This design was run with modified .lib files in place of the original ASAP7 PDK's. Gate delays, capacitances and power were changed (see the excerpt below), so these are not the results of the original ASAP7. The PDK's .lef, .gds and wire RC files are unchanged.

--- src/rtl/trap_ctrl.sv ---
// trap_ctrl: machine trap sequencer and trap CSR file.
// Captures exception/mret state, holds the pipeline in flush for FLUSH_CYCLES
// cycles, then issues a one-cycle redirect to the trap vector or to mepc.
module trap_ctrl #(
  parameter int unsigned FLUSH_CYCLES  = 2,
  parameter logic [31:0] RESET_MTVEC   = 32'h0000_0000,
  parameter logic [31:0] ILLEGAL_CAUSE = 32'd2
) (
  input  logic        clk,
  input  logic        rst,
  input  logic        g_exception,
  input  logic [31:0] pc_ex,
  input  logic [31:0] inst_ex,
  input  logic        cmd_mret_ex,
  input  logic        csr_we,
  input  logic [11:0] csr_waddr,
  input  logic [31:0] csr_wdata,
  input  logic [11:0] csr_raddr,
  output logic [31:0] csr_rdata,
  output logic        flush_pipe,
  output logic        jmp_trap,
  output logic [31:0] trap_pc,
  output logic        trap_busy
);

  localparam logic [11:0] A_MSTATUS = 12'h300;
  localparam logic [11:0] A_MTVEC   = 12'h305;
  localparam logic [11:0] A_MEPC    = 12'h341;
  localparam logic [11:0] A_MCAUSE  = 12'h342;
  localparam logic [11:0] A_MTVAL   = 12'h343;
  localparam logic [3:0]  CNT_INIT  = 4'(FLUSH_CYCLES - 1);

  typedef enum logic [1:0] {IDLE, FLUSH, JUMP} state_e;

  state_e      state_q, state_d;
  logic [3:0]  cnt_q, cnt_d;
  logic [31:0] target_q, target_d;
  logic [31:0] mepc_q, mepc_d;
  logic [31:0] mcause_q, mcause_d;
  logic [31:0] mtval_q, mtval_d;
  logic [31:0] mtvec_q, mtvec_d;
  logic        mie_q, mie_d;
  logic        mpie_q, mpie_d;

  logic take_exc, take_mret;

  // Requests are only honoured from IDLE; an exception masks a same-cycle mret.
  assign take_exc  = (state_q == IDLE) && g_exception;
  assign take_mret = (state_q == IDLE) && cmd_mret_ex && !g_exception;

  // State and CSR registers.
  always_ff @(posedge clk or posedge rst) begin
    if (rst) begin
      state_q  <= IDLE;
      cnt_q    <= 4'd0;
      target_q <= 32'd0;
      mepc_q   <= 32'd0;
      mcause_q <= 32'd0;
      mtval_q  <= 32'd0;
      mtvec_q  <= RESET_MTVEC;
      mie_q    <= 1'b0;
      mpie_q   <= 1'b0;
    end else begin
      state_q  <= state_d;
      cnt_q    <= cnt_d;
      target_q <= target_d;
      mepc_q   <= mepc_d;
      mcause_q <= mcause_d;
      mtval_q  <= mtval_d;
      mtvec_q  <= mtvec_d;
      mie_q    <= mie_d;
      mpie_q   <= mpie_d;
    end
  end

  // Next state: CSR writes first, trap/mret capture overrides the fields it owns.
  always_comb begin
    state_d  = state_q;
    cnt_d    = cnt_q;
    target_d = target_q;
    mepc_d   = mepc_q;
    mcause_d = mcause_q;
    mtval_d  = mtval_q;
    mtvec_d  = mtvec_q;
    mie_d    = mie_q;
    mpie_d   = mpie_q;

    if (csr_we) begin
      case (csr_waddr)
        A_MSTATUS: begin
          mie_d  = csr_wdata[3];
          mpie_d = csr_wdata[7];
        end
        A_MTVEC:  mtvec_d  = csr_wdata;
        A_MEPC:   mepc_d   = {csr_wdata[31:2], 2'b00};
        A_MCAUSE: mcause_d = csr_wdata;
        A_MTVAL:  mtval_d  = csr_wdata;
        default: ;
      endcase
    end

    case (state_q)
      IDLE: begin
        if (take_exc) begin
          mepc_d   = pc_ex;
          mcause_d = ILLEGAL_CAUSE;
          mtval_d  = inst_ex;
          mpie_d   = mie_q;
          mie_d    = 1'b0;
          // Direct mode only; the pre-write mtvec is the vector.
          target_d = {mtvec_q[31:2], 2'b00};
          cnt_d    = CNT_INIT;
          state_d  = FLUSH;
        end else if (take_mret) begin
          target_d = mepc_q;
          mie_d    = mpie_q;
          mpie_d   = 1'b1;
          cnt_d    = CNT_INIT;
          state_d  = FLUSH;
        end
      end
      FLUSH: begin
        if (cnt_q == 4'd0) state_d = JUMP;
        else               cnt_d   = cnt_q - 4'd1;
      end
      JUMP:    state_d = IDLE;
      default: state_d = IDLE;
    endcase
  end

  // Outputs decoded from state; trap_pc is only driven during the redirect.
  always_comb begin
    flush_pipe = (state_q != IDLE);
    trap_busy  = (state_q != IDLE);
    jmp_trap   = (state_q == JUMP);
    trap_pc    = (state_q == JUMP) ? target_q : 32'd0;
  end

  // Combinational CSR read port.
  always_comb begin
    csr_rdata = 32'd0;
    case (csr_raddr)
      A_MSTATUS: csr_rdata = {24'd0, mpie_q, 3'd0, mie_q, 3'd0};
      A_MTVEC:   csr_rdata = mtvec_q;
      A_MEPC:    csr_rdata = mepc_q;
      A_MCAUSE:  csr_rdata = mcause_q;
      A_MTVAL:   csr_rdata = mtval_q;
      default:   csr_rdata = 32'd0;
    endcase
  end

endmodule

--- config.mk ---
export PLATFORM = asap7
export DESIGN_NAME = trap_ctrl
export DESIGN_NICKNAME = d
export VERILOG_FILES = /design/src/rtl/trap_ctrl.sv
export SDC_FILE = /design/constraint.sdc
export NUM_CORES = 1
export LEC_CHECK = 0
export ABC_AREA = 1
export BUFFER_PORTS_ARGS = -buffer_cell BUFx2_ASAP7_75t_R
export CORE_ASPECT_RATIO = 1.5
export CORE_MARGIN = 1.2
export CORE_UTILIZATION = 47
export CORNER = WC
export CTS_CLUSTER_DIAMETER = 8
export DETAILED_ROUTE_END_ITERATION = 6
export GPL_TIMING_DRIVEN = 0
export PLACE_DENSITY = 0.69
export SYNTH_ARGS = -nofsm -noshare
export SYNTH_HDL_FRONTEND = slang
export SYNTH_SLANG_ARGS = --single-unit
export WC_NLDM_LIB_FILES = /design/modified/asap7sc7p5t_AO_RVT_SS_nldm_211120.lib /design/modified/asap7sc7p5t_INVBUF_RVT_SS_nldm_220122.lib /design/modified/asap7sc7p5t_OA_RVT_SS_nldm_211120.lib /design/modified/asap7sc7p5t_SIMPLE_RVT_SS_nldm_211120.lib /design/modified/asap7sc7p5t_SEQ_RVT_SS_nldm_220123.lib
--- constraint.sdc ---
# times in ps, capacitances in fF
create_clock -name clk -period 680 [get_ports clk]
set_input_delay 68 -clock clk [delete_from_list [all_inputs] [get_ports clk]]
set_output_delay 68 -clock clk [all_outputs]
set_load 2 [all_outputs]
--- asap7_excerpts/config.mk ---
# Some lines of asap7/config.mk
# A value set with ?= is a default, which the design's own settings replace.
export DONT_USE_CELLS          = *x1p*_ASAP7* *xp*_ASAP7*
export DONT_USE_CELLS          += SDF* ICG*
export IO_PLACER_H             ?= M4
export IO_PLACER_V             ?= M5
export MIN_ROUTING_LAYER       ?= M2
export MIN_CLK_ROUTING_LAYER   ?= M4
export MAX_ROUTING_LAYER       ?= M7
--- asap7_excerpts/tech.lef ---
# Some lines of asap7/lef/asap7_tech_1x_201209.lef
LAYER M2
  TYPE ROUTING ;
  DIRECTION HORIZONTAL ;
  WIDTH 0.018 ;
  PITCH 0.045 0.036 ;
END M2
LAYER M3
  TYPE ROUTING ;
  DIRECTION VERTICAL ;
  PITCH 0.036 ;
  WIDTH 0.018 ;
END M3
LAYER M4
  TYPE ROUTING ;
  DIRECTION HORIZONTAL ;
  PITCH 0.048 ;
  WIDTH 0.024 ;
END M4
LAYER M5
  TYPE ROUTING ;
  DIRECTION VERTICAL ;
  PITCH 0.048 ;
  WIDTH 0.024 ;
END M5
LAYER M6
  TYPE ROUTING ;
  DIRECTION HORIZONTAL ;
  PITCH 0.064 ;
  WIDTH 0.032 ;
END M6
LAYER M7
  TYPE ROUTING ;
  DIRECTION VERTICAL ;
  PITCH 0.064 ;
  WIDTH 0.032 ;
  TYPE ROUTING ;
  DIRECTION VERTICAL ;
END M7
# Some lines of asap7/lef/asap7sc7p5t_28_R_1x_220121a.lef
SITE asap7sc7p5t
  CLASS CORE ;
  SIZE 0.054 BY 0.270 ;
END asap7sc7p5t
--- asap7_excerpts/setRC.tcl ---
# Some lines of asap7/setRC.tcl
# kohm/um and fF/um, for estimates until the routed wires are extracted.
set_layer_rc -layer M2 -resistance 4.62311E-02 -capacitance 1.84542E-01
set_layer_rc -layer M3 -resistance 3.63251E-02 -capacitance 1.53955E-01
set_layer_rc -layer M4 -resistance 2.03083E-02 -capacitance 1.89434E-01
set_layer_rc -layer M5 -resistance 1.93005E-02 -capacitance 1.71593E-01
set_layer_rc -layer M6 -resistance 1.18619E-02 -capacitance 1.76146E-01
set_layer_rc -layer M7 -resistance 1.25311E-02 -capacitance 1.47030E-01
set_wire_rc -signal -resistance 3.23151E-02 -capacitance 1.73323E-01
set_wire_rc -clock -resistance 5.13971E-02 -capacitance 1.44549E-01
--- asap7_excerpts/modified/cells.lib ---
/* Modified .lib (not the original ASAP7 values) */
/* Excerpt of the modified library that the flow read. Cells: for some kinds of gate, the type with
   the most instances after synthesis. It also covers part of the worst setup path after layout.
   Some of that path's arcs have their delay table, with only the index points near the path's slews
   and loads. The other tables are samples, cut to their first index points. All files have the
   units and conditions of the first. Everything else is left out. */
/* /design/modified/asap7sc7p5t_AO_RVT_SS_nldm_211120.lib (modified) */
library (asap7sc7p5t_AO_RVT_SS_nldm_211120) {
  delay_model : table_lookup;
  capacitive_load_unit (1,ff);
  leakage_power_unit : "1pW";
  time_unit : "1ps";
  voltage_unit : "1V";
  nom_voltage : 0.63;
  lu_table_template (delay_template_7x7_x1) {
    variable_1 : input_net_transition;
    variable_2 : total_output_net_capacitance;
  }
  cell (AO21x1_ASAP7_75t_R) {
    area : 0.08748;
    leakage_power () {
      value : 1212.63;
    }
    pin (Y) {
      direction : output;
      function : "(A1 * A2) + (B)";
      timing () {
        related_pin : "A1";
        timing_sense : positive_unate;
        timing_type : combinational;
        cell_rise (delay_template_7x7_x1) {
          index_1 ("5, 10");
          index_2 ("0.72, 1.44, 2.88");
          values ( \
            "21.5868, 26.1803, 34.6433", \
            "22.6914, 27.2877, 35.7495" \
          );
        }
      }
    }
    pin (A1) {
      direction : input;
      capacitance : 0.452765;
    }
    pin (A2) {
      direction : input;
      capacitance : 0.464862;
    }
    pin (B) {
      direction : input;
      capacitance : 0.465644;
    }
  }
}
/* /design/modified/asap7sc7p5t_INVBUF_RVT_SS_nldm_220122.lib (modified) */
library (asap7sc7p5t_INVBUF_RVT_SS_nldm_211120) {
  lu_table_template (delay_template_7x7_x1) {
    variable_1 : input_net_transition;
    variable_2 : total_output_net_capacitance;
  }
  power_lut_template (power_template_7x7_x1) {
    variable_1 : input_transition_time;
    variable_2 : total_output_net_capacitance;
  }
  cell (BUFx2_ASAP7_75t_R) {
    area : 0.0729;
    leakage_power () {
      value : 2960.86;
    }
    pin (Y) {
      direction : output;
      function : "A";
      timing () {
        related_pin : "A";
        timing_sense : positive_unate;
        timing_type : combinational;
        cell_rise (delay_template_7x7_x1) {
          index_1 ("10, 20, 40, 80, 160");
          index_2 ("1.44, 2.88, 5.76, 11.52");
          values ( \
            "27.0933, 32.5744, 42.4224, 61.749", \
            "30.7939, 36.2255, 46.1851, 65.4359", \
            "37.8031, 43.2558, 53.2246, 72.389", \
            "48.3003, 53.9066, 64.0061, 83.3056", \
            "62.7587, 68.708, 78.8843, 98.3001" \
          );
        }
      }
    }
    pin (A) {
      direction : input;
      capacitance : 0.420395;
    }
  }
  cell (INVx1_ASAP7_75t_R) {
    area : 0.04374;
    leakage_power () {
      value : 565.726;
    }
    pin (Y) {
      direction : output;
      function : "!A";
      timing () {
        related_pin : "A";
        timing_sense : negative_unate;
        timing_type : combinational;
        cell_rise (delay_template_7x7_x1) {
          index_1 ("40, 80");
          index_2 ("5.76, 11.52");
          values ( \
            "43.1705, 71.7735", \
            "55.02, 83.7119" \
          );
        }
      }
      internal_power () {
        related_pin : "A";
        rise_power (power_template_7x7_x1) {
          index_1 ("5, 10, 20");
          index_2 ("0.72, 1.44, 2.88");
          values ( \
            "0.116013, 0.117804, 0.119077", \
            "0.112696, 0.115249, 0.11675", \
            "0.108896, 0.110661, 0.112542" \
          );
        }
      }
    }
    pin (A) {
      direction : input;
      capacitance : 0.405136;
    }
  }
}
/* /design/modified/asap7sc7p5t_OA_RVT_SS_nldm_211120.lib (modified) */
library (asap7sc7p5t_OA_RVT_SS_nldm_211120) {
  lu_table_template (delay_template_7x7_x1) {
    variable_1 : input_net_transition;
    variable_2 : total_output_net_capacitance;
  }
  power_lut_template (power_template_7x7_x1) {
    variable_1 : input_transition_time;
    variable_2 : total_output_net_capacitance;
  }
  cell (OAI21x1_ASAP7_75t_R) {
    area : 0.11664;
    leakage_power () {
      value : 1813.75;
    }
    pin (Y) {
      direction : output;
      function : "(!A1 * !A2) + (!B)";
      timing () {
        related_pin : "A1";
        timing_sense : negative_unate;
        timing_type : combinational;
        cell_rise (delay_template_7x7_x1) {
          index_1 ("5, 10, 20");
          index_2 ("0.72, 1.44");
          values ( \
            "12.543, 16.4243", \
            "13.714, 17.5768", \
            "16.2252, 20.0977" \
          );
        }
      }
      internal_power () {
        related_pin : "B";
        when : "(!A1 * A2)";
        rise_power (power_template_7x7_x1) {
          index_1 ("5, 10");
          index_2 ("0.72, 1.44, 2.88");
          values ( \
            "0.281138, 0.284656, 0.287742", \
            "0.276141, 0.279651, 0.284628" \
          );
        }
      }
    }
    pin (A1) {
      direction : input;
      capacitance : 0.874004;
    }
    pin (A2) {
      direction : input;
      capacitance : 0.743212;
    }
    pin (B) {
      direction : input;
      capacitance : 0.992426;
    }
  }
}
/* /design/modified/asap7sc7p5t_SIMPLE_RVT_SS_nldm_211120.lib (modified) */
library (asap7sc7p5t_SIMPLE_RVT_SS_nldm_211120) {
  lu_table_template (delay_template_7x7_x1) {
    variable_1 : input_net_transition;
    variable_2 : total_output_net_capacitance;
  }
  cell (AND3x1_ASAP7_75t_R) {
    area : 0.08748;
    leakage_power () {
      value : 1899.83;
    }
    pin (Y) {
      direction : output;
      function : "(A * B * C)";
      timing () {
        related_pin : "A";
        timing_sense : positive_unate;
        timing_type : combinational;
        cell_rise (delay_template_7x7_x1) {
          index_1 ("40, 80, 160");
          index_2 ("0.72, 1.44");
          values ( \
            "38.443, 43.7677", \
            "46.6412, 52.1116", \
            "58.4279, 64.0402" \
          );
        }
      }
    }
    pin (A) {
      direction : input;
      capacitance : 0.499288;
    }
    pin (B) {
      direction : input;
      capacitance : 0.465131;
    }
    pin (C) {
      direction : input;
      capacitance : 0.464412;
    }
  }
  cell (NAND2x1_ASAP7_75t_R) {
    area : 0.08748;
    leakage_power () {
      value : 1091.29;
    }
    pin (Y) {
      direction : output;
      function : "(!A) + (!B)";
      timing () {
        related_pin : "A";
        timing_sense : negative_unate;
        timing_type : combinational;
        cell_rise (delay_template_7x7_x1) {
          index_1 ("5, 10");
          index_2 ("0.72, 1.44, 2.88");
          values ( \
            "17.6626, 23.2631, 34.2282", \
            "19.6026, 25.2513, 36.2619" \
          );
        }
      }
    }
    pin (A) {
      direction : input;
      capacitance : 0.795413;
    }
    pin (B) {
      direction : input;
      capacitance : 0.795022;
    }
  }
  cell (NOR2x1_ASAP7_75t_R) {
    area : 0.08748;
    leakage_power () {
      value : 2069.37;
    }
    pin (Y) {
      direction : output;
      function : "(!A * !B)";
      timing () {
        related_pin : "A";
        timing_sense : negative_unate;
        timing_type : combinational;
        cell_rise (delay_template_7x7_x1) {
          index_1 ("5, 10");
          index_2 ("0.72, 1.44");
          values ( \
            "17.4309, 23.2435", \
            "19.471, 25.3267" \
          );
        }
      }
    }
    pin (A) {
      direction : input;
      capacitance : 0.629937;
    }
    pin (B) {
      direction : input;
      capacitance : 0.640288;
    }
  }
  cell (OR4x1_ASAP7_75t_R) {
    area : 0.10206;
    leakage_power () {
      value : 1673.38;
    }
    pin (Y) {
      direction : output;
      function : "(A) + (B) + (C) + (D)";
      timing () {
        related_pin : "A";
        timing_sense : positive_unate;
        timing_type : combinational;
        cell_rise (delay_template_7x7_x1) {
          index_1 ("5, 10");
          index_2 ("0.72, 1.44, 2.88");
          values ( \
            "27.0665, 33.9181, 47.0442", \
            "29.6976, 36.5505, 49.7482" \
          );
        }
      }
    }
    pin (A) {
      direction : input;
      capacitance : 0.45981;
    }
    pin (B) {
      direction : input;
      capacitance : 0.4232;
    }
    pin (C) {
      direction : input;
      capacitance : 0.419858;
    }
    pin (D) {
      direction : input;
      capacitance : 0.435705;
    }
  }
  cell (TIEHIx1_ASAP7_75t_R) {
    area : 0.04374;
    leakage_power () {
      value : 1.20752;
    }
    pin (H) {
      direction : output;
      function : "1";
    }
  }
}
/* /design/modified/asap7sc7p5t_SEQ_RVT_SS_nldm_220123.lib (modified) */
library (asap7sc7p5t_SEQ_RVT_SS_nldm_220123) {
  lu_table_template (delay_template_7x7) {
    variable_1 : input_net_transition;
    variable_2 : total_output_net_capacitance;
  }
  power_lut_template (passive_power_template_7x1) {
    variable_1 : input_transition_time;
  }
  cell (DFFASRHQNx1_ASAP7_75t_R) {
    area : 0.37908;
    leakage_power () {
      value : 5365.88;
    }
    pin (QN) {
      direction : output;
      function : "IQN";
      timing () {
        related_pin : "CLK";
        timing_sense : non_unate;
        timing_type : rising_edge;
        cell_fall (delay_template_7x7) {
          index_1 ("10, 20");
          index_2 ("2.88, 5.76");
          values ( \
            "106.808, 127.549", \
            "110.527, 131.278" \
          );
        }
      }
    }
    pin (CLK) {
      direction : input;
      capacitance : 0.386244;
      internal_power () {
        when : "(!D * !RESETN * !SETN * !QN)";
        rise_power (passive_power_template_7x1) {
          index_1 ("5, 10");
          values ( \
            "0.212268, 0.210696" \
          );
        }
      }
    }
    pin (D) {
      direction : input;
      capacitance : 0.469752;
    }
    pin (RESETN) {
      direction : input;
      capacitance : 0.626582;
    }
    pin (SETN) {
      direction : input;
      capacitance : 0.913505;
    }
    ff (IQN,IQNN) {
      clear : "!SETN";
      clocked_on : "CLK";
      next_state : "!D";
      preset : "!RESETN";
    }
  }
}
The following results are with the modified .lib, not the original.
# --- The excerpt's cells in the synthesized netlist ---
synth_cells_by_type:
  columns: ["cell", "n", "total_area_um2"]
  rows:
  - ["INVx1", 218, 9.535]
  - ["DFFASRHQNx1", 168, 63.685]
  - ["AO21x1", 102, 8.923]
  - ["OAI21x1", 96, 11.197]
  - ["AND3x1", 70, 6.124]
  - ["NOR2x1", 44, 3.849]
  - ["BUFx2", 41, 2.989]
  - ["NAND2x1", 36, 3.149]
  - ["OR4x1", 1, 0.102]
  - ["TIEHIx1", 1, 0.044]
  - ["other types (18)", 313, 40.051]
  - ["all cells", 1090, 149.649]

# --- Worst setup path after layout, arc by arc ---
# Extracted parasitics: loads include the wires, and delays are computed at the effective capacitance, not at the whole load.
layout_path_start:
  path_kind: "reg2out"
  launch_clock_arrival_ps: 112.9
layout_path_arcs:
  columns: ["cell", "arc", "edge_in_out", "input_wire_delay_ps", "input_transition_ps", "fanout", "load_cap_fF", "cell_delay_ps"]
  rows:
  - ["DFFASRHQNx1", "CLK->QN", "rise->fall", 0.0, 18.9, 6, 4.02, 118.0]
  - ["INVx1", "A->Y", "fall->rise", 0.7, 74.2, 5, 6.48, 56.5]
  - ["BUFx2", "A->Y", "rise->rise", 0.4, 83.5, 10, 5.92, 64.8]
  - ["AND3x1", "A->Y", "rise->rise", 1.0, 51.8, 1, 0.62, 40.1]
  - ["BUFx2", "A->Y", "rise->rise", 0.1, 17.6, 1, 2.12, 32.4]
layout_path_end:
  arrival_ps: 427.0
  t_required_ps: 612.0
  path_slack_ps: 185.0

The following results are with the modified .lib, not the original.
==> metrics.md <==
| Metric | Value |
|---|---|
| Status | complete, no violations |
| GRT overflow | 0 |
| Post-layout nets | 1687 |
| CTS buffer count | 17 |
| TritonRoute pass-1 iters | 4 |
| WL M2 | roughly 1400 um |
| Routed wl M4 | 499 um |
| Crit Path Category | register to primary output |
| Antenna Cells | 0 |
| CTS tree | done |
| Layout Skew | roughly 11 ps |
| Most frequent cell after synthesis | INVx1 |
| Die Wd | between 15 and 20 um |
| Place WS | roughly 230 ps |
| Final min period | slightly below 500 ps |
| CTS resizes | 0 |
| Clock Tree Buf Depth | 2 |
| Adder-Cell Fraction of Synth Area | 0% |
| Placeable Area | 313.8 um2 |
| Hold Crit Class | input pin to register |
| Max-Cap Viols | 0 |
| GRT Total Usage | about an eighth |
| PwrDens | around 5100 nW/um2 |
| CP endpoint kind | primary output |
| Post-synth top area share | between 40% and 50% |
| Warnings from Yosys | 1 |
| Largest family of logic cells by synthesized area | compound AO/OA/AOI/OAI gates |
| Final WS setup | roughly 180 ps |
| Worst-skew pair later-pin latency | ~110 ps |
| Max-slew violations | 0 |
| Mean area per synthesized cell | between 0.1 and 0.15 um2 |
| Die Ht | between 20 and 25 um |
| HPWL Detailed | around 3200 um |
| Reg2Reg Depth | 7 |
| Vias/cell | around 7.0 |
| Area leader, netlist | DFFASRHQNx1 |
| Synth top cells by count | INVx1 (218), DFFASRHQNx1 (168), AO21x1 (102) |
| #FFs+latches synth | 168 |
| First-iteration detailed-routing DRC count | 273 |
| # setup viols final | 0 |
| Root buffer cell | BUFx8 |
| I/O Buffers | 191 |
| DRT Wirelength | ~4200 um |
| Layout cell share with drive strength beyond 1 | between 20% and 30% |
| Most used DFF post-synth | DFFASRHQNx1 |
| Compound-Gate Fraction of Synth Area | between 30 and 40% |
| Worst Path Max Fanout | 10 |
| Uppermost layer routed | M5 |
| Cell Area, Synth | roughly 150 um2 |
| Cells after synthesis | about 1100 |
| Routability Congestion | 0.5900 |
| Layout area overhead | 27.08% |
| Hold depth | 4 |
| Worst path arrival time | approximately 430 ps |
| Hold_ws | around 4.2 ps |
| Wirelength per Cell | roughly 2.4 um |
| Async S/R FF share, synth | 100.0% |
| RSZ-0062 raised after global routing | no |
| DRC viols | 0 |
| Setup TNS | 0 ps |
| Fin crit share | 72.80% |
| Maximum VDD drop | around 2.4 mV |
| Synth area leaders | DFFASRHQNx1 (43%), AOI22x1 (8.9%), OAI21x1 (7.5%) |
| Pleak | 2511 nW |
| Number of global-route vias before repair | 11130 |
| DR vias | 12170 |
| Slew margin rel. | between 60% and 70% |
| Sequential cell area fraction in the yosys report | a little over two fifths |
| IO Pins | approximately 190 |
| Postcts setup bufs | 0 |
| CTS sink cnt | roughly 170 |
| Post-layout util | about three fifths |
| Routed Antenna Nets | 0 |
| Crit start category | register |
| Pin count of the biggest net entering global routing | 55 |
| Final hold violations | 0 |
| Worst-margin pin slew | ~110 ps |
| Max Clock Freq | between 2 and 2.5 GHz |
| Starting Density | between 40 and 50% |
| First-pass GRT wire length | around 6300 um |
| XOR/XNOR share of the synthesized area | 0% |
| Simple-Gate Fraction of Synth Area | a little under an eighth |
| Crit path required time | 612 ps |
| Clock-pin slew on the worst setup and hold paths | around 19 ps |
| DR WL M3 | roughly 2200 um |
| Row count | 80 |
| CTS H-tree depth | 4 |
| Yosys cell types | 28 |
| Die area | between 400 and 500 um2 |
path summary, 6_finish.rpt:
path                                   from           end  slack [ps]
worst min register to register  target_q[3]   target_q[3]          75
worst max-delay path             state_q[1]    trap_pc[5]         185
max in group asynchronous               rst         mie_q         501
worst max register to register   state_q[0]    mepc_q[14]         262
worst min-delay path            inst_ex[29]   mtval_q[29]           4
min in group asynchronous               rst  target_q[13]          20
state kept, by name, summed over array words and instances, names as in the netlist:
register	count
target_q	32
mtval_q	32
cnt_q	4
state_q	2
mcause_q	32
mpie_q	1
mie_q	1
mepc_q	32
mtvec_q	32
cell usage in the layout, fill, tap and decap left out, types with 2 or more instances in the layout:
cell type    synthesis  final
AO21x1             102    102
INVx4                0      5
NAND2x1             36     36
OA21x2              34     34
BUFx2               41    324
OAI21x1             96     96
BUFx4f               4      4
BUFx24               0      3
INVx1              218    219
BUFx16f              0     16
AND2x2              10     10
AOI22x1             91     91
NAND2x2              7      7
AND3x1              70     70
INVx3                0      2
AOI211x1            33     33
NOR2x2               3      3
BUFx12f              3      3
DFFASRHQNx1        168    168
AOI21x1             68     68
AND4x1              13     13
NOR2x1              44     44
INVx2                0      2
BUFx3               37     37
BUFx6f               3      3
OAI22x1              2      2
TIEHIx1              1    168
INVx5                0      2
INVx6                0      3
layout make-up:
| type | count | area, um2 |
|---|---|---|
| fill | 1759 | 123.6 |
| multi-input combinational | 615 | 68.47 |
| clock inverter | 15 | 1.254 |
| inverter | 218 | 9.579 |
| timing repair buffer | 286 | 21.94 |
| sequential | 168 | 63.69 |
| tap | 160 | 4.666 |
| buffer | 88 | 7.917 |
| clock buffer | 17 | 5.307 |
| tie | 168 | 7.348 |
stage by stage:
stage	area, um2	power [mW]	cells
floorplan	157.0	0.6333	1257
global placement	175.5	0.7104	1608
detailed placement	176.9	0.7170	1611
CTS	190.2	0.9624	1735
global route	190.2	0.9956	1735
finish	190.2	0.9619	1735
power breakdown:
group	total, mW	switching, mW	internal (mW)	leakage [nW]
clock network	0.240	0.0884	0.151	199
registers	0.338	0.0485	0.289	476
logic	0.384	0.216	0.166	1840
total	0.962	0.353	0.607	2510
critical path, cell delays in order, from the launching register on:
cell and delay [ps]:
DFFASRHQNx1 118, INVx1 56, BUFx2 65, AND3x1 40
BUFx2 32
what timing repair did:
action,4_1_cts,5_1_grt
endpoints found under the hold margin,133,0
endpoints found under the setup margin,0,0
hold buffers,92,0
kinds of logic after synthesis:
kind of cell	after synthesis
flip-flops	168
AND/OR/NAND/NOR	188
buffers and inverters	306
other	1
AO/OA/AOI/OAI	427
per-layer routing:
layer  track usage, %  vias to the layer above
M3              27.23                      862
M2              26.75                     6775
M1                  -                     4406
M6                  0                        0
M7                  0                        -
M5              3.034                        0
M4              3.639                      125
(Power assumes the default switching activity.)
